This design was run with modified .lib files in place of the original ASAP7 PDK's. Gate delays, capacitances and power were changed (see the excerpt below), so these are not the results of the original ASAP7. The PDK's .lef, .gds and wire RC files are unchanged.

--- config.mk ---
export PLATFORM = asap7
export DESIGN_NAME = grid_mem_arbiter
export DESIGN_NICKNAME = d
export VERILOG_FILES = /design/src/rtl/grid_mem_arbiter.sv
export SDC_FILE = /design/constraint.sdc
export NUM_CORES = 1
export LEC_CHECK = 0
export BUFFER_PORTS_ARGS = -buffer_cell BUFx2_ASAP7_75t_R
export CAP_MARGIN = 20
export CORE_UTILIZATION = 40
export CORNER = WC
export CTS_CLUSTER_DIAMETER = 50
export CTS_CLUSTER_SIZE = 40
export DETAILED_ROUTE_END_ITERATION = 10
export GPL_TIMING_DRIVEN = 0
export PLACE_DENSITY = 0.73
export SYNTH_ARGS = -nofsm -noshare
export SYNTH_HDL_FRONTEND = slang
export SYNTH_SLANG_ARGS = --single-unit
export WC_NLDM_LIB_FILES = /design/modified/asap7sc7p5t_AO_RVT_SS_nldm_211120.lib /design/modified/asap7sc7p5t_INVBUF_RVT_SS_nldm_220122.lib /design/modified/asap7sc7p5t_OA_RVT_SS_nldm_211120.lib /design/modified/asap7sc7p5t_SIMPLE_RVT_SS_nldm_211120.lib /design/modified/asap7sc7p5t_SEQ_RVT_SS_nldm_220123.lib
--- constraint.sdc ---
# times in ps, capacitances in fF
create_clock -name clk -period 700 [get_ports clk]
set_clock_uncertainty 15 [all_clocks]
set_input_delay 35 -clock clk [delete_from_list [all_inputs] [get_ports clk]]
set_output_delay 35 -clock clk [all_outputs]
set_load 2 [all_outputs]
--- src/rtl/grid_mem_arbiter.sv ---
// Single-port grid RAM arbiter for placer (p0), line clearer (p1) and display scanner (p2).
// Optional macro GRID_ARB_RR_EN selects round-robin between p0/p1; default is fixed p0 > p1.
module grid_mem_arbiter #(
  parameter int ADDR_W     = 8,
  parameter int DATA_W     = 8,
  parameter int DISP_BURST = 8
) (
  input  logic              clk,
  input  logic              reset,
  input  logic              p0_valid,
  input  logic              p0_we,
  input  logic              p0_lock,
  input  logic [ADDR_W-1:0] p0_addr,
  input  logic [DATA_W-1:0] p0_wdata,
  input  logic              p1_valid,
  input  logic              p1_we,
  input  logic              p1_lock,
  input  logic [ADDR_W-1:0] p1_addr,
  input  logic [DATA_W-1:0] p1_wdata,
  input  logic              p2_valid,
  input  logic [ADDR_W-1:0] p2_addr,
  output logic              p0_ready,
  output logic              p1_ready,
  output logic              p2_ready,
  output logic              p0_rvalid,
  output logic              p1_rvalid,
  output logic              p2_rvalid,
  output logic [DATA_W-1:0] rdata,
  output logic [ADDR_W-1:0] grid_address,
  output logic [DATA_W-1:0] grid_data_out,
  output logic              write_en,
  input  logic [DATA_W-1:0] tetris_grid_in
);

  // owner    | meaning
  // OWN_NONE | free arbitration among valid requesters
  // OWN_P0   | p0 holds the memory until it issues a lock=0 beat
  // OWN_P1   | p1 holds the memory until it issues a lock=0 beat
  typedef enum logic [1:0] {OWN_NONE, OWN_P0, OWN_P1} owner_t;

  localparam logic [3:0] LP_BURST = 4'(DISP_BURST);

  owner_t     r_owner;
  logic [3:0] r_disp_cnt;
  logic       r_tag_vld;
  logic [1:0] r_tag_port;

  logic w_game_v;
  logic w_disp_sat;
  logic w_pick_p1;
  logic w_acc0;
  logic w_acc1;
  logic w_acc2;

  assign w_game_v   = p0_valid | p1_valid;
  assign w_disp_sat = (r_disp_cnt == LP_BURST);

`ifdef GRID_ARB_RR_EN
  logic r_rr_ptr;  // 1 = p1 has priority on the next contested game grant

  assign w_pick_p1 = p1_valid & (r_rr_ptr | ~p0_valid);

  always_ff @(posedge clk or posedge reset) begin
    if (reset)       r_rr_ptr <= 1'b0;
    else if (w_acc0) r_rr_ptr <= 1'b1;
    else if (w_acc1) r_rr_ptr <= 1'b0;
  end
`else
  assign w_pick_p1 = ~p0_valid;
`endif

  always_comb begin
    p0_ready = 1'b0;
    p1_ready = 1'b0;
    p2_ready = 1'b0;
    if (!reset) begin
      case (r_owner)
        OWN_P0: p0_ready = p0_valid;
        OWN_P1: p1_ready = p1_valid;
        default: begin
          if (p2_valid && !(w_disp_sat && w_game_v)) p2_ready = 1'b1;
          else if (w_game_v) begin
            if (w_pick_p1) p1_ready = 1'b1;
            else           p0_ready = 1'b1;
          end
        end
      endcase
    end
  end

  assign w_acc0 = p0_valid & p0_ready;
  assign w_acc1 = p1_valid & p1_ready;
  assign w_acc2 = p2_valid & p2_ready;

  always_ff @(posedge clk or posedge reset) begin
    if (reset) begin
      r_owner    <= OWN_NONE;
      r_disp_cnt <= 4'd0;
    end else begin
      if (w_acc0)      r_owner <= p0_lock ? OWN_P0 : OWN_NONE;
      else if (w_acc1) r_owner <= p1_lock ? OWN_P1 : OWN_NONE;

      if (!w_game_v || w_acc0 || w_acc1)  r_disp_cnt <= 4'd0;
      else if (w_acc2 && !w_disp_sat)     r_disp_cnt <= r_disp_cnt + 4'd1;
    end
  end

  // Memory command stage; address/data hold on idle cycles, strobe drops.
  always_ff @(posedge clk or posedge reset) begin
    if (reset) begin
      grid_address  <= '0;
      grid_data_out <= '0;
      write_en      <= 1'b0;
      r_tag_vld     <= 1'b0;
      r_tag_port    <= 2'd0;
    end else begin
      write_en  <= 1'b0;
      r_tag_vld <= 1'b0;
      if (w_acc0) begin
        grid_address  <= p0_addr;
        grid_data_out <= p0_wdata;
        write_en      <= p0_we;
        r_tag_vld     <= ~p0_we;
        r_tag_port    <= 2'd0;
      end else if (w_acc1) begin
        grid_address  <= p1_addr;
        grid_data_out <= p1_wdata;
        write_en      <= p1_we;
        r_tag_vld     <= ~p1_we;
        r_tag_port    <= 2'd1;
      end else if (w_acc2) begin
        grid_address  <= p2_addr;
        grid_data_out <= '0;
        r_tag_vld     <= 1'b1;
        r_tag_port    <= 2'd2;
      end
    end
  end

  // Read return stage: RAM data for last cycle's address is captured here.
  always_ff @(posedge clk or posedge reset) begin
    if (reset) begin
      p0_rvalid <= 1'b0;
      p1_rvalid <= 1'b0;
      p2_rvalid <= 1'b0;
      rdata     <= '0;
    end else begin
      p0_rvalid <= r_tag_vld && (r_tag_port == 2'd0);
      p1_rvalid <= r_tag_vld && (r_tag_port == 2'd1);
      p2_rvalid <= r_tag_vld && (r_tag_port == 2'd2);
      if (r_tag_vld) rdata <= tetris_grid_in;
    end
  end

endmodule

--- asap7_excerpts/config.mk ---
# Some lines of asap7/config.mk
# A value set with ?= is a default, which the design's own settings replace.
export DONT_USE_CELLS          = *x1p*_ASAP7* *xp*_ASAP7*
export DONT_USE_CELLS          += SDF* ICG*
export MIN_ROUTING_LAYER       ?= M2
export MIN_CLK_ROUTING_LAYER   ?= M4
export MAX_ROUTING_LAYER       ?= M7
--- asap7_excerpts/tech.lef ---
# Some lines of asap7/lef/asap7_tech_1x_201209.lef
LAYER M1
  TYPE ROUTING ;
  DIRECTION VERTICAL ;
  PITCH 0.036 ;
  WIDTH 0.018 ;
END M1
LAYER M2
  TYPE ROUTING ;
  DIRECTION HORIZONTAL ;
  WIDTH 0.018 ;
  PITCH 0.045 0.036 ;
END M2
LAYER M3
  TYPE ROUTING ;
  DIRECTION VERTICAL ;
  PITCH 0.036 ;
  WIDTH 0.018 ;
END M3
LAYER M4
  TYPE ROUTING ;
  DIRECTION HORIZONTAL ;
  PITCH 0.048 ;
  WIDTH 0.024 ;
END M4
LAYER M5
  TYPE ROUTING ;
  DIRECTION VERTICAL ;
  PITCH 0.048 ;
  WIDTH 0.024 ;
END M5
LAYER M6
  TYPE ROUTING ;
  DIRECTION HORIZONTAL ;
  PITCH 0.064 ;
  WIDTH 0.032 ;
END M6
LAYER M7
  TYPE ROUTING ;
  DIRECTION VERTICAL ;
  PITCH 0.064 ;
  WIDTH 0.032 ;
  TYPE ROUTING ;
  DIRECTION VERTICAL ;
END M7
# Some lines of asap7/lef/asap7sc7p5t_28_R_1x_220121a.lef
SITE asap7sc7p5t
  CLASS CORE ;
  SIZE 0.054 BY 0.270 ;
END asap7sc7p5t
--- asap7_excerpts/setRC.tcl ---
# Some lines of asap7/setRC.tcl
# Resistance in kohm and capacitance in fF, per um of wire. Final timing uses extracted values instead.
set_layer_rc -layer M2 -resistance 4.62311E-02 -capacitance 1.84542E-01
set_layer_rc -layer M3 -resistance 3.63251E-02 -capacitance 1.53955E-01
set_layer_rc -layer M4 -resistance 2.03083E-02 -capacitance 1.89434E-01
set_layer_rc -layer M5 -resistance 1.93005E-02 -capacitance 1.71593E-01
set_layer_rc -layer M6 -resistance 1.18619E-02 -capacitance 1.76146E-01
set_layer_rc -layer M7 -resistance 1.25311E-02 -capacitance 1.47030E-01
set_wire_rc -signal -resistance 3.23151E-02 -capacitance 1.73323E-01
set_wire_rc -clock -resistance 5.13971E-02 -capacitance 1.44549E-01
--- asap7_excerpts/modified/cells.lib ---
/* Modified .lib (not the original ASAP7 values) */
/* An excerpt, not the whole library; the values are the modified ones that the flow read. It holds,
   for a selection of cell families, the type with the most total area after synthesis of run 1.
   Some cells of the worst setup path after layout of run 1 are included. Delay tables are given for
   some arcs of that path, cut to the rows and columns near its slews and loads. Of an arc's
   conditions, only those that set its delay on the path are kept. The other tables are samples, cut
   to their first index points. All files have the units and conditions of the first. Everything
   else is left out. */
/* /design/modified/asap7sc7p5t_AO_RVT_SS_nldm_211120.lib (modified) */
library (asap7sc7p5t_AO_RVT_SS_nldm_211120) {
  delay_model : table_lookup;
  capacitive_load_unit (1,ff);
  leakage_power_unit : "1pW";
  time_unit : "1ps";
  voltage_unit : "1V";
  nom_voltage : 0.63;
  lu_table_template (delay_template_7x7_x1) {
    variable_1 : input_net_transition;
    variable_2 : total_output_net_capacitance;
  }
  cell (AO211x2_ASAP7_75t_R) {
    area : 0.23328;
    pin (Y) {
      direction : output;
      function : "(A1 * A2) + (B) + (C)";
      timing () {
        related_pin : "C";
        timing_sense : positive_unate;
        timing_type : combinational;
        when : "(A1 * !A2 * !B)";
        cell_rise (delay_template_7x7_x1) {
          index_1 ("10, 20, 40");
          index_2 ("1.44, 2.88, 5.76");
          values ( \
            "39.2751, 46.2826, 58.562", \
            "43.7084, 50.6933, 63.0917", \
            "52.5575, 59.5337, 71.7989" \
          );
        }
      }
    }
    pin (A1) {
      direction : input;
      capacitance : 1.15566;
    }
    pin (A2) {
      direction : input;
      capacitance : 1.08775;
    }
    pin (B) {
      direction : input;
      capacitance : 1.05216;
    }
    pin (C) {
      direction : input;
      capacitance : 1.10659;
    }
  }
  cell (AO222x2_ASAP7_75t_R) {
    area : 0.17496;
    leakage_power () {
      value : 3007.39;
    }
    pin (Y) {
      direction : output;
      function : "(A1 * A2) + (B1 * B2) + (C1 * C2)";
    }
    pin (A1) {
      direction : input;
      capacitance : 0.693046;
    }
    pin (A2) {
      direction : input;
      capacitance : 0.652178;
    }
    pin (B1) {
      direction : input;
      capacitance : 0.688837;
    }
    pin (B2) {
      direction : input;
      capacitance : 0.630532;
    }
    pin (C1) {
      direction : input;
      capacitance : 0.750002;
    }
    pin (C2) {
      direction : input;
      capacitance : 0.690587;
    }
  }
}
/* /design/modified/asap7sc7p5t_INVBUF_RVT_SS_nldm_220122.lib (modified) */
library (asap7sc7p5t_INVBUF_RVT_SS_nldm_211120) {
  lu_table_template (delay_template_7x7_x1) {
    variable_1 : input_net_transition;
    variable_2 : total_output_net_capacitance;
  }
  power_lut_template (power_template_7x7_x1) {
    variable_1 : input_transition_time;
    variable_2 : total_output_net_capacitance;
  }
  cell (BUFx2_ASAP7_75t_R) {
    area : 0.0729;
    pin (Y) {
      direction : output;
      function : "A";
      timing () {
        related_pin : "A";
        timing_sense : positive_unate;
        timing_type : combinational;
        cell_rise (delay_template_7x7_x1) {
          index_1 ("40, 80, 160");
          index_2 ("1.44, 2.88, 5.76");
          values ( \
            "51.7498, 59.2142, 72.8609", \
            "66.1198, 73.7945, 87.6199", \
            "85.9124, 94.0566, 107.987" \
          );
        }
        cell_fall (delay_template_7x7_x1) {
          index_1 ("10, 20");
          index_2 ("1.44, 2.88");
          values ( \
            "41.3725, 47.9039", \
            "46.4713, 53.0259" \
          );
        }
      }
    }
    pin (A) {
      direction : input;
      capacitance : 0.531825;
    }
  }
  cell (BUFx3_ASAP7_75t_R) {
    area : 0.08748;
    leakage_power () {
      value : 3140.02;
    }
    pin (Y) {
      direction : output;
      function : "A";
    }
    pin (A) {
      direction : input;
      capacitance : 0.617092;
    }
  }
  cell (INVx1_ASAP7_75t_R) {
    area : 0.04374;
    leakage_power () {
      value : 784.945;
    }
    pin (Y) {
      direction : output;
      function : "!A";
      internal_power () {
        related_pin : "A";
        rise_power (power_template_7x7_x1) {
          index_1 ("5, 10");
          index_2 ("0.72, 1.44, 2.88");
          values ( \
            "0.119848, 0.121698, 0.123013", \
            "0.116422, 0.119059, 0.12061" \
          );
        }
      }
    }
    pin (A) {
      direction : input;
      capacitance : 0.567191;
    }
  }
  cell (INVx2_ASAP7_75t_R) {
    area : 0.05832;
    pin (Y) {
      direction : output;
      function : "!A";
      timing () {
        related_pin : "A";
        timing_sense : negative_unate;
        timing_type : combinational;
        cell_fall (delay_template_7x7_x1) {
          index_1 ("20, 40, 80");
          index_2 ("1.44, 2.88");
          values ( \
            "20.9038, 27.7132", \
            "28.194, 37.6738", \
            "38.0599, 51.531" \
          );
        }
      }
    }
    pin (A) {
      direction : input;
      capacitance : 1.08717;
    }
  }
}
/* /design/modified/asap7sc7p5t_OA_RVT_SS_nldm_211120.lib (modified) */
library (asap7sc7p5t_OA_RVT_SS_nldm_211120) {
  lu_table_template (delay_template_7x7_x1) {
    variable_1 : input_net_transition;
    variable_2 : total_output_net_capacitance;
  }
  cell (OA211x2_ASAP7_75t_R) {
    area : 0.11664;
    leakage_power () {
      value : 1414.17;
    }
    pin (Y) {
      direction : output;
      function : "(A1 * B * C) + (A2 * B * C)";
    }
    pin (A1) {
      direction : input;
      capacitance : 0.552072;
    }
    pin (A2) {
      direction : input;
      capacitance : 0.587312;
    }
    pin (B) {
      direction : input;
      capacitance : 0.445229;
    }
    pin (C) {
      direction : input;
      capacitance : 0.45769;
    }
  }
  cell (OA31x2_ASAP7_75t_R) {
    area : 0.2187;
    pin (Y) {
      direction : output;
      function : "(A1 * B1) + (A2 * B1) + (A3 * B1)";
      timing () {
        related_pin : "A2";
        timing_sense : positive_unate;
        timing_type : combinational;
        cell_rise (delay_template_7x7_x1) {
          index_1 ("20, 40");
          index_2 ("1.44, 2.88");
          values ( \
            "38.4846, 44.2062", \
            "44.8542, 50.5598" \
          );
        }
      }
    }
    pin (A1) {
      direction : input;
      capacitance : 1.0018;
    }
    pin (A2) {
      direction : input;
      capacitance : 1.007;
    }
    pin (A3) {
      direction : input;
      capacitance : 1.22499;
    }
    pin (B1) {
      direction : input;
      capacitance : 0.568713;
    }
  }
}
/* /design/modified/asap7sc7p5t_SIMPLE_RVT_SS_nldm_211120.lib (modified) */
library (asap7sc7p5t_SIMPLE_RVT_SS_nldm_211120) {
  lu_table_template (delay_template_7x7_x1) {
    variable_1 : input_net_transition;
    variable_2 : total_output_net_capacitance;
  }
  power_lut_template (power_template_7x7_x1) {
    variable_1 : input_transition_time;
    variable_2 : total_output_net_capacitance;
  }
  cell (AND2x2_ASAP7_75t_R) {
    area : 0.08748;
    leakage_power () {
      value : 1942.28;
    }
    pin (Y) {
      direction : output;
      function : "(A * B)";
      timing () {
        related_pin : "A";
        timing_sense : positive_unate;
        timing_type : combinational;
        cell_rise (delay_template_7x7_x1) {
          index_1 ("5, 10");
          index_2 ("1.44, 2.88, 5.76");
          values ( \
            "37.9643, 45.5766, 58.9841", \
            "39.8775, 47.486, 60.9029" \
          );
        }
      }
      internal_power () {
        related_pin : "B";
        rise_power (power_template_7x7_x1) {
          index_1 ("5, 10, 20");
          index_2 ("1.44, 2.88, 5.76");
          values ( \
            "0.169395, 0.176776, 0.183331", \
            "0.167323, 0.174215, 0.180949", \
            "0.162991, 0.169374, 0.175732" \
          );
        }
      }
    }
    pin (A) {
      direction : input;
      capacitance : 0.630969;
    }
    pin (B) {
      direction : input;
      capacitance : 0.691447;
    }
  }
  cell (MAJx2_ASAP7_75t_R) {
    area : 0.13122;
    leakage_power () {
      value : 1964.17;
    }
    pin (Y) {
      direction : output;
      function : "(A * B) + (A * C) + (B * C)";
      timing () {
        related_pin : "A";
        timing_sense : positive_unate;
        timing_type : combinational;
        cell_rise (delay_template_7x7_x1) {
          index_1 ("5, 10, 20");
          index_2 ("1.44, 2.88");
          values ( \
            "29.4903, 34.9675", \
            "30.9089, 36.3709", \
            "33.8822, 39.3322" \
          );
        }
      }
    }
    pin (A) {
      direction : input;
      capacitance : 0.65038;
    }
    pin (B) {
      direction : input;
      capacitance : 1.22409;
    }
    pin (C) {
      direction : input;
      capacitance : 1.03267;
    }
  }
  cell (NAND2x1_ASAP7_75t_R) {
    area : 0.08748;
    leakage_power () {
      value : 785.323;
    }
    pin (Y) {
      direction : output;
      function : "(!A) + (!B)";
    }
    pin (A) {
      direction : input;
      capacitance : 1.24861;
    }
    pin (B) {
      direction : input;
      capacitance : 1.248;
    }
  }
  cell (NAND2x2_ASAP7_75t_R) {
    area : 0.1458;
    pin (Y) {
      direction : output;
      function : "(!A) + (!B)";
      timing () {
        related_pin : "A";
        timing_sense : negative_unate;
        timing_type : combinational;
        cell_rise (delay_template_7x7_x1) {
          index_1 ("80, 160");
          index_2 ("2.88, 5.76");
          values ( \
            "61.6936, 79.1436", \
            "83.9411, 107.661" \
          );
        }
      }
    }
    pin (A) {
      direction : input;
      capacitance : 2.41815;
    }
    pin (B) {
      direction : input;
      capacitance : 2.57978;
    }
  }
  cell (NOR2x1_ASAP7_75t_R) {
    area : 0.08748;
    leakage_power () {
      value : 1447.21;
    }
    pin (Y) {
      direction : output;
      function : "(!A * !B)";
      timing () {
        related_pin : "A";
        timing_sense : negative_unate;
        timing_type : combinational;
        cell_rise (delay_template_7x7_x1) {
          index_1 ("5, 10");
          index_2 ("0.72, 1.44, 2.88");
          values ( \
            "18.1281, 24.1732, 36.1316", \
            "20.2498, 26.3398, 38.3473" \
          );
        }
      }
    }
    pin (A) {
      direction : input;
      capacitance : 1.28808;
    }
    pin (B) {
      direction : input;
      capacitance : 1.30925;
    }
  }
  cell (OR3x1_ASAP7_75t_R) {
    area : 0.08748;
    leakage_power () {
      value : 1285.86;
    }
    pin (Y) {
      direction : output;
      function : "(A) + (B) + (C)";
      timing () {
        related_pin : "A";
        timing_sense : positive_unate;
        timing_type : combinational;
        cell_rise (delay_template_7x7_x1) {
          index_1 ("5, 10");
          index_2 ("0.72, 1.44");
          values ( \
            "21.3684, 26.7817", \
            "23.3056, 28.7456" \
          );
        }
      }
    }
    pin (A) {
      direction : input;
      capacitance : 0.604097;
    }
    pin (B) {
      direction : input;
      capacitance : 0.561993;
    }
    pin (C) {
      direction : input;
      capacitance : 0.562566;
    }
  }
  cell (TIEHIx1_ASAP7_75t_R) {
    area : 0.04374;
    leakage_power () {
      value : 0.665827;
    }
    pin (H) {
      direction : output;
      function : "1";
    }
  }
  cell (XNOR2x2_ASAP7_75t_R) {
    area : 0.16038;
    leakage_power () {
      value : 2033.58;
    }
    pin (Y) {
      direction : output;
      function : "(A * B) + (!A * !B)";
      timing () {
        related_pin : "A";
        timing_sense : positive_unate;
        timing_type : combinational;
        when : "B";
        cell_rise (delay_template_7x7_x1) {
          index_1 ("5, 10");
          index_2 ("1.44, 2.88");
          values ( \
            "37.382, 44.2809", \
            "38.9334, 45.8347" \
          );
        }
      }
    }
    pin (A) {
      direction : input;
      capacitance : 1.24502;
    }
    pin (B) {
      direction : input;
      capacitance : 1.18513;
    }
  }
}
/* /design/modified/asap7sc7p5t_SEQ_RVT_SS_nldm_220123.lib (modified) */
library (asap7sc7p5t_SEQ_RVT_SS_nldm_220123) {
  lu_table_template (delay_template_7x7) {
    variable_1 : input_net_transition;
    variable_2 : total_output_net_capacitance;
  }
  power_lut_template (passive_power_template_7x1) {
    variable_1 : input_transition_time;
  }
  cell (DFFASRHQNx1_ASAP7_75t_R) {
    area : 0.37908;
    leakage_power () {
      value : 2722.99;
    }
    pin (QN) {
      direction : output;
      function : "IQN";
      timing () {
        related_pin : "CLK";
        timing_sense : non_unate;
        timing_type : rising_edge;
        cell_fall (delay_template_7x7) {
          index_1 ("80, 160, 320");
          index_2 ("2.88, 5.76");
          values ( \
            "154.154, 179.022", \
            "173.103, 197.974", \
            "199.913, 224.77" \
          );
        }
      }
    }
    pin (CLK) {
      direction : input;
      capacitance : 0.577196;
      internal_power () {
        when : "(!D * !RESETN * !SETN * !QN)";
        rise_power (passive_power_template_7x1) {
          index_1 ("5, 10, 20");
          values ( \
            "0.375714, 0.372932, 0.368525" \
          );
        }
      }
    }
    pin (D) {
      direction : input;
      capacitance : 0.701989;
    }
    pin (RESETN) {
      direction : input;
      capacitance : 0.936353;
    }
    pin (SETN) {
      direction : input;
      capacitance : 1.36513;
    }
    ff (IQN,IQNN) {
      clear : "!SETN";
      clocked_on : "CLK";
      next_state : "!D";
      preset : "!RESETN";
    }
  }
}
(results with the modified .lib)
* After elaboration in Yosys (flattened, before gate mapping) *
Index checks and enable logic that the tools add are counted.
Widths: inputs -> output; s select.

word-level totals
  register bits after elaboration = 37
  output and inout port bits = 31
  logic and storage cells = 72

cells by class
  add/subtract/negate cells = 1
  equal/unequal tests = 5
  multiplexer cells = 33
  bitwise logic cells = 6
  reduce and logical (&&, ||, !) cells = 16

operators with widths
  kind                 count
  $mux 8               6
  $mux 1               17
  $mux 2               6
  $mux 4               2
  $logic_and 1x1->1    6
  $add 4x1->4 const B  1
  $eq 2x1->1 const B   2
  $eq 2x2->1 const B   2
  $eq 4x4->1 const B   1
  $pmux 1 s2           2
  $reduce_bool 2->1    2
  $and 1x1->1          3
  $logic_not 1->1      3
  $reduce_bool 3->1    1
  $logic_not 2->1      1
  $logic_or 1x1->1     2
  $not 1->1            2
  $reduce_or 2->1      1
  $or 1x1->1           1

* Logic depth before layout (Yosys ltp) *
Gate-level depths: netlist of run 1.

  word-level depth = 11
  gate-level depth with buffers = 8
  depth with buffers taken out = 6

* Least setup slack after synthesis of run 1 *
No wires, ideal clock.

  path type = input-to-reg
  start point = input reset
  end point = register grid_data_out[0]
  setup time = 18.0 ps
  data arrival time = 644.2 ps
  path slack = 22.8 ps
  stages = 6
  path buffers = 1
  cell sequence = INVx2 -> AND4x1 -> AOI22x1 -> AND3x1 -> BUFx3 -> AO222x2

between the ends
  longest elaborated chain between the ends = 4
  elaborated cells between the ends (all ways) = 9
  classes of those cells = mux: 5; bitwise: 3; reduce/logical: 1

RTL lines
  what                  RTL line  text
  from (decl)           9         input logic reset,
  $mux 1                76        if (!reset) begin
  $and 1x1->1           92        assign w_acc1 = p1_valid & p1_ready;
  $mux 8                125       end else if (w_acc1) begin
  $mux 8                119       if (w_acc0) begin
  to (signal assigned)  121       grid_data_out <= p0_wdata;
  to (signal assigned)  127       grid_data_out <= p1_wdata;
  to (decl)             30        output logic [DATA_W-1:0] grid_data_out,

Several ways; a longest one is shown, not always the timed one.
A chain may end at the register's enable or synchronous reset.

* Worst setup path after layout of run 1 *
  start point = register r_disp_cnt[1]
  end point = output p0_ready

between the ends
  longest elaborated chain between the ends = 7

RTL lines
  what                    RTL line  text
  from (decl)             44        logic [3:0] r_disp_cnt;
  from (signal assigned)  104       else if (w_acc2 && !w_disp_sat) r_disp_cnt <= r_disp_cnt + 4'd1;
  $eq 4x4->1              56        assign w_disp_sat = (r_disp_cnt == LP_BURST);
  $logic_and 1x1->1       81        if (p2_valid && !(w_disp_sat && w_game_v)) p2_ready = 1'b1;
  $logic_not 1->1         81
  $logic_and 1x1->1       81
  $mux 1                  81
  $pmux 1 s2              77        case (r_owner)
  $mux 1                  76
  to (decl)               22        output logic p0_ready,

No other way between the ends.

* Cells and area after synthesis of run 1, for the excerpt's cell types *
cells by type
  cell                           count  area (sq um)
  DFFASRHQNx1                    37     14.026
  AND2x2                         20     1.750
  INVx1                          37     1.618
  AO222x2                        8      1.400
  OR3x1                          10     0.875
  AO211x2                        2      0.467
  OA211x2                        4      0.467
  BUFx3                          4      0.350
  XNOR2x2                        2      0.321
  BUFx2                          4      0.292
  NAND2x1                        3      0.262
  OA31x2                         1      0.219
  NOR2x1                         2      0.175
  NAND2x2                        1      0.146
  MAJx2                          1      0.131
  INVx2                          2      0.117
  TIEHIx1                        1      0.044
  types not in the excerpt (17)  52     5.672
  all cells                      191    28.329

* Slew, load and delay along the final worst setup path of run 1 *
Extracted parasitics: loads include the wires, and delays are computed at the effective capacitance, not at the whole load.

launch
  path type = reg-to-output
  clock arrival at the launching flip-flop = 123.1 ps

arc by arc
  cell         timing arc  transitions   wire delay to the input (ps)  input transition (ps)  load capacitance (fF)  cell delay (ps)  output arrival (ps)
  DFFASRHQNx1  CLK to QN   rise to fall  0.0                           92.2                   3.92                   165.8            288.9
  NAND2x2      A to Y      fall to rise  0.5                           87.3                   3.62                   68.3             357.6
  BUFx2        A to Y      rise to rise  0.3                           75.6                   1.16                   63.0             421.0
  OA31x2       A2 to Y     rise to rise  0.1                           24.0                   1.35                   39.3             460.5
  AO211x2      C to Y      rise to rise  0.2                           19.6                   1.84                   45.4             506.0
  INVx2        A to Y      rise to fall  0.1                           29.0                   2.44                   29.7             535.9
  BUFx6f       A to Y      fall to fall  0.1                           31.6                   1.94                   44.6             580.6
  BUFx2        A to Y      fall to fall  0.3                           15.5                   2.20                   47.5             628.4

end of the path
  data arrival time = 628.6 ps
  required time = 650.0 ps
  path slack = 21.4 ps

(results with the modified .lib)
==> results of run 1 <==
## logic make-up (layout without fill, tap and decap cells)
kind of cell | count (synthesis) | in the layout | synth area share [%]
AO/OA/AOI/OAI | 37 | 37 | 17.2
XOR/XNOR | 3 | 3 | 1.75
adder cells (fa/ha/maj) | 1 | 1 | 0.463
buffers and inverters | 53 | 257 | 11.5
flip-flops | 37 | 37 | 49.5
other | 1 | 37 | 0.154
AND/OR/NAND/NOR | 59 | 59 | 19.4
## what timing repair did
item / CTS / global route
gates resized for setup: 3 / 0
endpoints found under the hold margin: 49 / 1
setup endpoints to repair: 3 / 18
setup buffers: 8 / 3
hold buffers: 95 / 1
pin swaps: 4 / 2
## routing by layer
metal,up-vias,routed length [um]
M2,1463,268
M6,0,0
M4,39,92
M7,-,0
M3,223,377
M5,0,42
M1,1085,-
## metrics by stage
| step | util (%) | hold slack [ps] | total power [uW] |
|---|---|---|---|
| after floorplan | - | 34.9 | 248 |
| after global placement | 56.0 | 72.6 | 285 |
| after detailed placement | 56.8 | 63.2 | 287 |
| after CTS | 68.8 | 1.66 | 333 |
| after global routing | 69.2 | -1.30 | 343 |
| final | 69.2 | 4.37 | 334 |
## cell type report
| class | count | area (um^2) |
|---|---|---|
| buffer | 12 | 1.40 |
| clock buffer | 5 | 0.365 |
| clock inverter | 3 | 0.190 |
| fill | 321 | 20.8 |
| inverter | 41 | 1.97 |
| multi-input combinational | 100 | 11.0 |
| sequential | 37 | 14.0 |
| tap | 60 | 1.75 |
| tie | 37 | 1.62 |
| timing repair buffer | 196 | 14.6 |
## final timing paths
path                                from               end  slack, ps
min in group asynchronous          reset   grid_address[7]         21
max in group asynchronous          reset          write_en        532
setup / recovery           r_disp_cnt[1]          p0_ready         21
hold / removal                   p1_lock        r_owner[1]          4
setup reg to reg           r_disp_cnt[1]  grid_data_out[4]         23
hold reg to reg            r_tag_port[1]         p0_rvalid        115
## Yosys cell counts, types with 4 or more instances
master       instances  share of area (%)
DFFASRHQNx1         37                 50
INVx1               37                5.7
AND2x2              20                6.2
AND3x1              10                3.1
AND4x1              10                3.6
OR3x1               10                3.1
AO21x1               9                2.8
AO222x2              8                4.9
AO32x1               8                3.3
BUFx2                4                1.0
BUFx3                4                1.2
OA211x2              4                1.6
## flip-flops by register name, indices dropped and copies added, names as in the netlist
signal and flops:
grid_address 8, r_tag_port 2, grid_data_out 8, r_disp_cnt 4, p2_rvalid 1, p1_rvalid 1
p0_rvalid 1, r_owner 2, write_en 1, rdata 8, r_tag_vld 1
## critical path, stage by stage, from the launching register on
cell and delay [ps]:
DFFASRHQNx1 166, NAND2x2 68, BUFx2 63, OA31x2 39
AO211x2 45, INVx2 30, BUFx6f 45, BUFx2 48
## power by group through the flow
stage / Sequential, uW / Combinational (uW) / Clock [uW]
2_1_floorplan: 144 / 104 / 0
3_3_place_gp: 145 / 140 / 0
3_5_place_dp: 145 / 142 / 0
4_1_cts: 142 / 163 / 29.0
5_1_grt: 143 / 170 / 30.5
6_report: 142 / 163 / 29.0
==> impl_metrics.yaml, run 1 <==
final_layout:
  diodes: 0
  nNetsFinal: 487
  areaGrowthSynthToFinish_pct: 65.7
  drive_above_1_share_pct: 61.0
  layout_commonest_cell: "BUFx2"
  stdcell_count: 491
  layout_common_cells: "BUFx2, INVx1, DFFASRHQNx1, TIEHIx1, AND2x2"
  fin_area_um2: 46.9
global_routing:
  grt_pass1_vias: 2739
  m3_usage_pct: 18.4
  grt_use_m2_pct: 18.7
  grt_pass1_wl_mm: 1.27
  m4_usage_pct: 3.51
  grt_max_degree: 21
  overflow: 0
  grt_busiest_layer: "M2"
  grt_use_total_pct: 8.99
floorplan:
  fp.dieH_um: 10.4
  num_rows: 30
  coreArea_um2: 67.8
  die_area_um2: 108
  die_w_um: 10.4
  io_pins: 88
  start_util_pct: 41.8
hold_path:
  holdPathStages: 4
  hp-class: "input port to flop"
setup_path:
  reg2reg_depth: 7
  path_max_fanout: 4
  startpoint_type: "flop"
  end_kind: "output port"
  worstSetupPathType: "flop to output port"
  critPathArrivalTime_ps: 629
  required_ps: 650
timing:
  slew_viol_final: 0
  post-route-period-util_pct: 96.9
  fmax_mhz: 1470
  finalSetupViolations: 0
  worst_pin_slew_ps: 110
  min_period_ps: 679
  relSlewSlack_pct: 65.5
  hold_violations: 0
  fin_ws_ps: 21.4
  fin_tns_setup_ps: 0
drt:
  drcViolationCount: 0
  wl_per_cell_um: 1.59
  totalWireLength_um: 780
  vias_per_cell: 5.72
  drt_iter0_markers: 88
  drt-pass1-iter-count: 4
  antenna_left: 0
  vias: 2810
synth:
  yosysWarnings: 1
  syn-cell-area_um2: 28.3
  avgSynthCellArea_um2: 0.148
  ys_ff_latch: 37
  synthArstFlopShare_pct: 100
  synthDistinctLibCells: 34
  synth_ff_type: "DFFASRHQNx1"
  yosysSeqAreaShare_pct: 49.5
  netlist_instances: 191
clocking:
  cts_tree: "done"
  numClockSinks: 37
  clk_pin_slew_ps: 93
  cts-root-buf: "BUFx2"
  cts_inserted_buffers: 5
  clk_latency_ps: 124
  clock_path_buffers: 2
  cts_max_level: 2
power:
  powerDensity_nw_per_um2: 7120
  clock_power_share_pct: 8.7
  vdd_drop_max_uv: 1660
  power_frac_comb_pct: 48.9
  sw_frac_of_total_pct: 30.3
  power.internal_uw: 232
  p_sw_uw: 101
  leakage_uw: 0.519
  p_seq_share_pct: 42.4
flow_run:
  cap_violations: 0
placement:
  gp_congestion: 0.531
  portBuffers: 87
  dpl.cell_count: 376
  placed_cell_area_um2: 38.5
  dp_slack_ps: 58.0
  dp_hpwl_um: 505
run_status:
  status: "finished, final reports clean"
Note: power is estimated with default switching activity, not from simulation.
==> run 2, diff against run 1 <==
--- a/config.mk
+++ b/config.mk
@@ -7,13 +7,14 @@
 export LEC_CHECK = 0
 export BUFFER_PORTS_ARGS = -buffer_cell BUFx2_ASAP7_75t_R
 export CAP_MARGIN = 20
-export CORE_UTILIZATION = 40
+export CORE_MARGIN = 1
+export CORE_UTILIZATION = 45
 export CORNER = WC
 export CTS_CLUSTER_DIAMETER = 50
 export CTS_CLUSTER_SIZE = 40
 export DETAILED_ROUTE_END_ITERATION = 10
 export GPL_TIMING_DRIVEN = 0
-export PLACE_DENSITY = 0.73
+export PLACE_DENSITY = 0.8
 export SYNTH_ARGS = -nofsm -noshare
 export SYNTH_HDL_FRONTEND = slang
 export SYNTH_SLANG_ARGS = --single-unit
(results with the modified .lib)
==> impl_metrics.yaml, run 2 (same netlist as run 1, synthesis figures left out) <==
flow_run:
  cap_violations: 0
final_layout:
  drive_above_1_share_pct: 60.9
  largest_registers: "grid_address x8, grid_data_out x8, rdata x8"
  multi_input_area_um2: 11.0
  layout_common_cells: "BUFx2, INVx1, DFFASRHQNx1, TIEHIx1, AND2x2"
  nNetsFinal: 483
  diodes: 0
  areaGrowthSynthToFinish_pct: 64.4
  register_area_um2: 14.0
  finish.utilization_pct: 75.5
  layout_commonest_cell: "BUFx2"
  n_fill_cell: 246
  stdcell_count: 485
drt:
  antenna_left: 0
  vias: 2846
  route.m3.wl_um: 438
  wl_per_cell_um: 1.73
  route.layer.m2.wl_um: 259
  top_layer_used: "M5"
  wl_m4_um: 113
  drt-pass1-iter-count: 4
  vias_per_cell: 5.87
  drcViolationCount: 0
  drt_iter0_markers: 49
  totalWireLength_um: 838
setup_path:
  end_kind: "flop"
  required_ps: 783
  cp_slowest_cell: "DFFASRHQNx1"
  cp-startpoint: "r_owner[1]"
  r2r-start: "r_owner[1]"
  max_stage_delay_ps: 167
  path_common_cell: "BUFx2"
  worstPathCellList: "XNOR2x1, AND4x1, AOI22x1, BUFx2, BUFx3, AND3x1, AO21x1, BUFx2"
  startpoint_type: "flop"
  worstSetupPathType: "flop to flop"
  path_max_fanout: 10
  critPathArrivalTime_ps: 773
global_routing:
  grt_use_total_pct: 10.6
  grt_max_degree: 20
  overflow: 0
  grt_pass1_wl_mm: 1.34
  grt_pass1_vias: 2801
timing:
  worst_pin_slew_ps: 109
  fin_ws_ps: 9.25
  min_period_ps: 691
  post-route-period-util_pct: 98.7
  slew_viol_final: 0
  hold_violations: 0
  finalSetupViolations: 0
  fmax_mhz: 1450
  relSlewSlack_pct: 66.1
placement:
  portBuffers: 87
  gp_congestion: 0.548
  dpl.cell_count: 374
  dp_hpwl_um: 488
  dp_slack_ps: 61.5
floorplan:
  die_w_um: 9.93
  coreArea_um2: 61.7
  num_rows: 29
  fp.dieH_um: 9.93
  io_pins: 88
  die_area_um2: 98.7
  start_util_pct: 45.9
run_status:
  status: "finished, final reports clean"
power:
  total_power_uw: 335
  powerDensity_nw_per_um2: 7200
  leakage_uw: 0.511
  vdd_drop_max_uv: 1770
hold_path:
  hp-class: "input port to flop"
  hold_path_startpoint: "p1_lock"
clocking:
  numClockSinks: 37
  cts_tree: "done"
  cts-root-buf: "BUFx2"
  cts_max_level: 2
  cts_inserted_buffers: 5
  clock_path_buffers: 2
  clk_pin_slew_ps: 91
  clk_latency_ps: 125
## run 2: cell count changes in the layout (fill, tap and decap cells not counted), sizes merged
cell  delta
BUF      -4
## run 2: worst paths after layout
path,to,slack (ps),depth (start not counted)
min reg2reg,p1_rvalid,108,1
max,r_owner[0],9,8
min in group asynchronous,grid_data_out[5],22,5
max reg2reg,r_owner[0],9,8
min,r_owner[1],7,4
max in group asynchronous,r_tag_port[1],518,6
## run 2: worst max-delay path, delay by kind of cell (launching register included)
family,cells,cell delay [ps]
AO/OA/AOI/OAI,2,92
XOR/XNOR,1,61
buffers and inverters,3,206
flip-flops,1,167
AND/OR/NAND/NOR,2,121
## run 2: through the flow
| stage | TNS [ps] | hold slack (ps) | cell area (um^2) |
|---|---|---|---|
| final | 0 | 7.42 | 46.6 |
| after floorplan | 0 | 34.9 | 29.9 |
| after detailed placement | 0 | 68.4 | 38.4 |
| after CTS | 0 | 0.00225 | 46.0 |
| after global placement | -2183 | 74.4 | 37.9 |
| after global routing | -1.55 | 1.26 | 46.6 |
## run 2: timing repair
action / in CTS / in global routing
pin swaps: 2 / 2
resized for setup: 3 / 5
hold endpoints to repair: 57 / 5
setup buffers: 9 / 2
hold buffers: 88 / 5
endpoints found under the setup margin: 3 / 4
## run 2: layout make-up
cell class              count  share of cell area (%)
plain buffers              11                    2.69
clock buffers               5                   0.782
clock inverters             3                   0.407
inverters                  41                    4.35
multi-input cells         100                    23.6
flip-flops and latches     37                    30.1
well taps                  58                    3.63
tie cells                  37                    3.47
repair buffers            193                    30.9
## run 2: where the power goes
| part | internal, uW | leakage, uW | switching (uW) |
|---|---|---|---|
| logic | 89.9 | 0.448 | 74.6 |
| clock network | 9.03 | 0.00798 | 19.7 |
| registers | 132 | 0.0553 | 9.20 |
## run 2: per-layer routing
| layer | track usage (%) | vias to the layer above |
|---|---|---|
| M7 | 0 | - |
| M6 | 0 | 0 |
| M5 | 2.55 | 0 |
| M4 | 4.47 | 40 |
| M3 | 23.4 | 251 |
| M2 | 20.9 | 1478 |
| M1 | - | 1077 |
==> run 3, diff against run 2 <==
--- a/config.mk
+++ b/config.mk
@@ -15,6 +15,7 @@
 export DETAILED_ROUTE_END_ITERATION = 10
 export GPL_TIMING_DRIVEN = 0
 export PLACE_DENSITY = 0.8
+export REMOVE_ABC_BUFFERS = 1
 export SYNTH_ARGS = -nofsm -noshare
 export SYNTH_HDL_FRONTEND = slang
 export SYNTH_SLANG_ARGS = --single-unit
(results with the modified .lib)
==> impl_metrics.yaml, run 3 (same netlist as run 1, synthesis figures left out) <==
drt:
  vias: 2808
  antenna_left: 0
  drt-pass1-iter-count: 3
  drt_iter0_markers: 34
  wl_m4_um: 100
  route.layer.m2.wl_um: 248
  vias_per_cell: 5.73
  drcViolationCount: 0
  totalWireLength_um: 802
  wl_per_cell_um: 1.64
  route.m3.wl_um: 410
timing:
  slew_viol_final: 0
  fmax_mhz: 1450
  worst_pin_slew_ps: 271
  finalSetupViolations: 0
  rsz0062_at_grt: "no"
  post-route-period-util_pct: 98.6
  fin_tns_setup_ps: 0
  hold-worst-slack_ps: 8.76
  min_period_ps: 690
  relSlewSlack_pct: 15.2
  hold_violations: 0
final_layout:
  stdcell_count: 490
  largest_registers: "grid_address x8, grid_data_out x8, rdata x8"
  diodes: 0
  areaGrowthSynthToFinish_pct: 65.4
  nNetsFinal: 488
  layout_common_cells: "BUFx2, DFFASRHQNx1, TIEHIx1, INVx1, AND2x2"
  layout_commonest_cell: "BUFx2"
  drive_above_1_share_pct: 62.5
  finish.utilization_pct: 75.9
clocking:
  cts-root-buf: "BUFx2"
  numClockSinks: 37
  clk_pin_slew_ps: 98
  cts_tree: "done"
  cts_inserted_buffers: 5
  cts_max_level: 2
  clock_path_buffers: 2
  clk_latency_ps: 126
setup_path:
  required_ps: 774
  end_kind: "flop"
  r2r-start: "r_disp_cnt[1]"
  startpoint_type: "flop"
  r2r-end: "r_disp_cnt[3]"
  critPathArrivalTime_ps: 764
  r2r_slack_ps: 10
  cp-startpoint: "r_disp_cnt[1]"
  reg2reg_depth: 7
  path_max_fanout: 6
  cp-endpoint: "r_disp_cnt[3]"
  worstSetupPathType: "flop to flop"
floorplan:
  die_w_um: 9.93
  die_area_um2: 98.7
  coreArea_um2: 61.7
  start_util_pct: 45.9
  fp.dieH_um: 9.93
  num_rows: 29
  io_pins: 88
placement:
  dpl.cell_count: 362
  dp_hpwl_um: 478
  gp_congestion: 0.535
  portBuffers: 87
power:
  powerDensity_nw_per_um2: 7210
  leakage_uw: 0.504
  vdd_drop_max_uv: 1930
hold_path:
  hp-class: "input port to flop"
global_routing:
  grt_use_total_pct: 9.98
  grt_pass1_vias: 2840
  grt_pass1_wl_mm: 1.26
  overflow: 0
  grt_max_degree: 21
run_status:
  status: "finished, final reports clean"
flow_run:
  cap_violations: 0
-- run 3: cell count changes in the layout (fill, tap and decap cells not counted), sizes merged --
cell	previous run	this run
BUF	209	214
-- run 3: worst min-delay path by stage --
stage | start | endpoint | slack, ps | cells past startpoint
floorplan | tetris_grid_in[0] | rdata[0] | 35 | 1
global placement | tetris_grid_in[4] | rdata[4] | 74 | 2
detailed placement | reset | r_disp_cnt[0] | 53 | 2
CTS | p1_lock | r_owner[1] | 2 | 4
global route | p2_addr[7] | grid_address[7] | 4 | 4
finish | p2_addr[7] | grid_address[7] | 9 | 4
-- run 3: critical path, cell delays in order (launching register included) --
cell and delay (ps):
DFFASRHQNx1 165, NAND2x2 72, NOR3x1 54, AOI22x1 72
BUFx2 75, BUFx2 69, AND2x2 73, AND3x1 60
-- run 3: per-layer routing --
layer  vias to the layer above  part of all wire (%)  global-route usage, %
M5                           2                   5.4                   4.01
M1                        1087                     -                      -
M2                        1475                    31                   18.3
M3                         200                    51                   21.8
M6                           0                     0                      0
M4                          44                    12                   4.47
M7                           -                     0                      0
-- run 3: layout make-up --
type / count / area [um^2]
repair buffers: 209 / 15.7
fillers: 291 / 14.9
flip-flops and latches: 37 / 14.0
multi-input cells: 100 / 11.2
inverters: 41 / 2.03
well taps: 58 / 1.69
tie cells: 37 / 1.62
clock buffers: 5 / 0.365
clock inverters: 3 / 0.248
-- run 3: stage by stage --
stage / cell area [um^2] / power [uW] / worst slack, ps
final: 46.9 / 338 / 9.87
after global routing: 46.9 / 347 / 0.936
after CTS: 45.5 / 330 / -16.0
after detailed placement: 37.2 / 282 / -155
after global placement: 36.6 / 279 / -328
after floorplan: 28.6 / 242 / -150
-- run 3: what timing repair did --
item                                    in CTS  in global routing
hold endpoints to repair                    69                  2
pin swaps                                    3                  2
gates resized for setup                      7                  3
endpoints found under the setup margin      25                  5
cloned                                       0                  0
setup buffers                                9                 14
hold buffers                                95                  2
-- run 3: where the power goes --
group / leakage, uW / internal (uW) / switching (uW)
registers: 0.0553 / 132 / 10.1
logic: 0.439 / 91.6 / 73.3
clock network: 0.00955 / 9.94 / 20.2
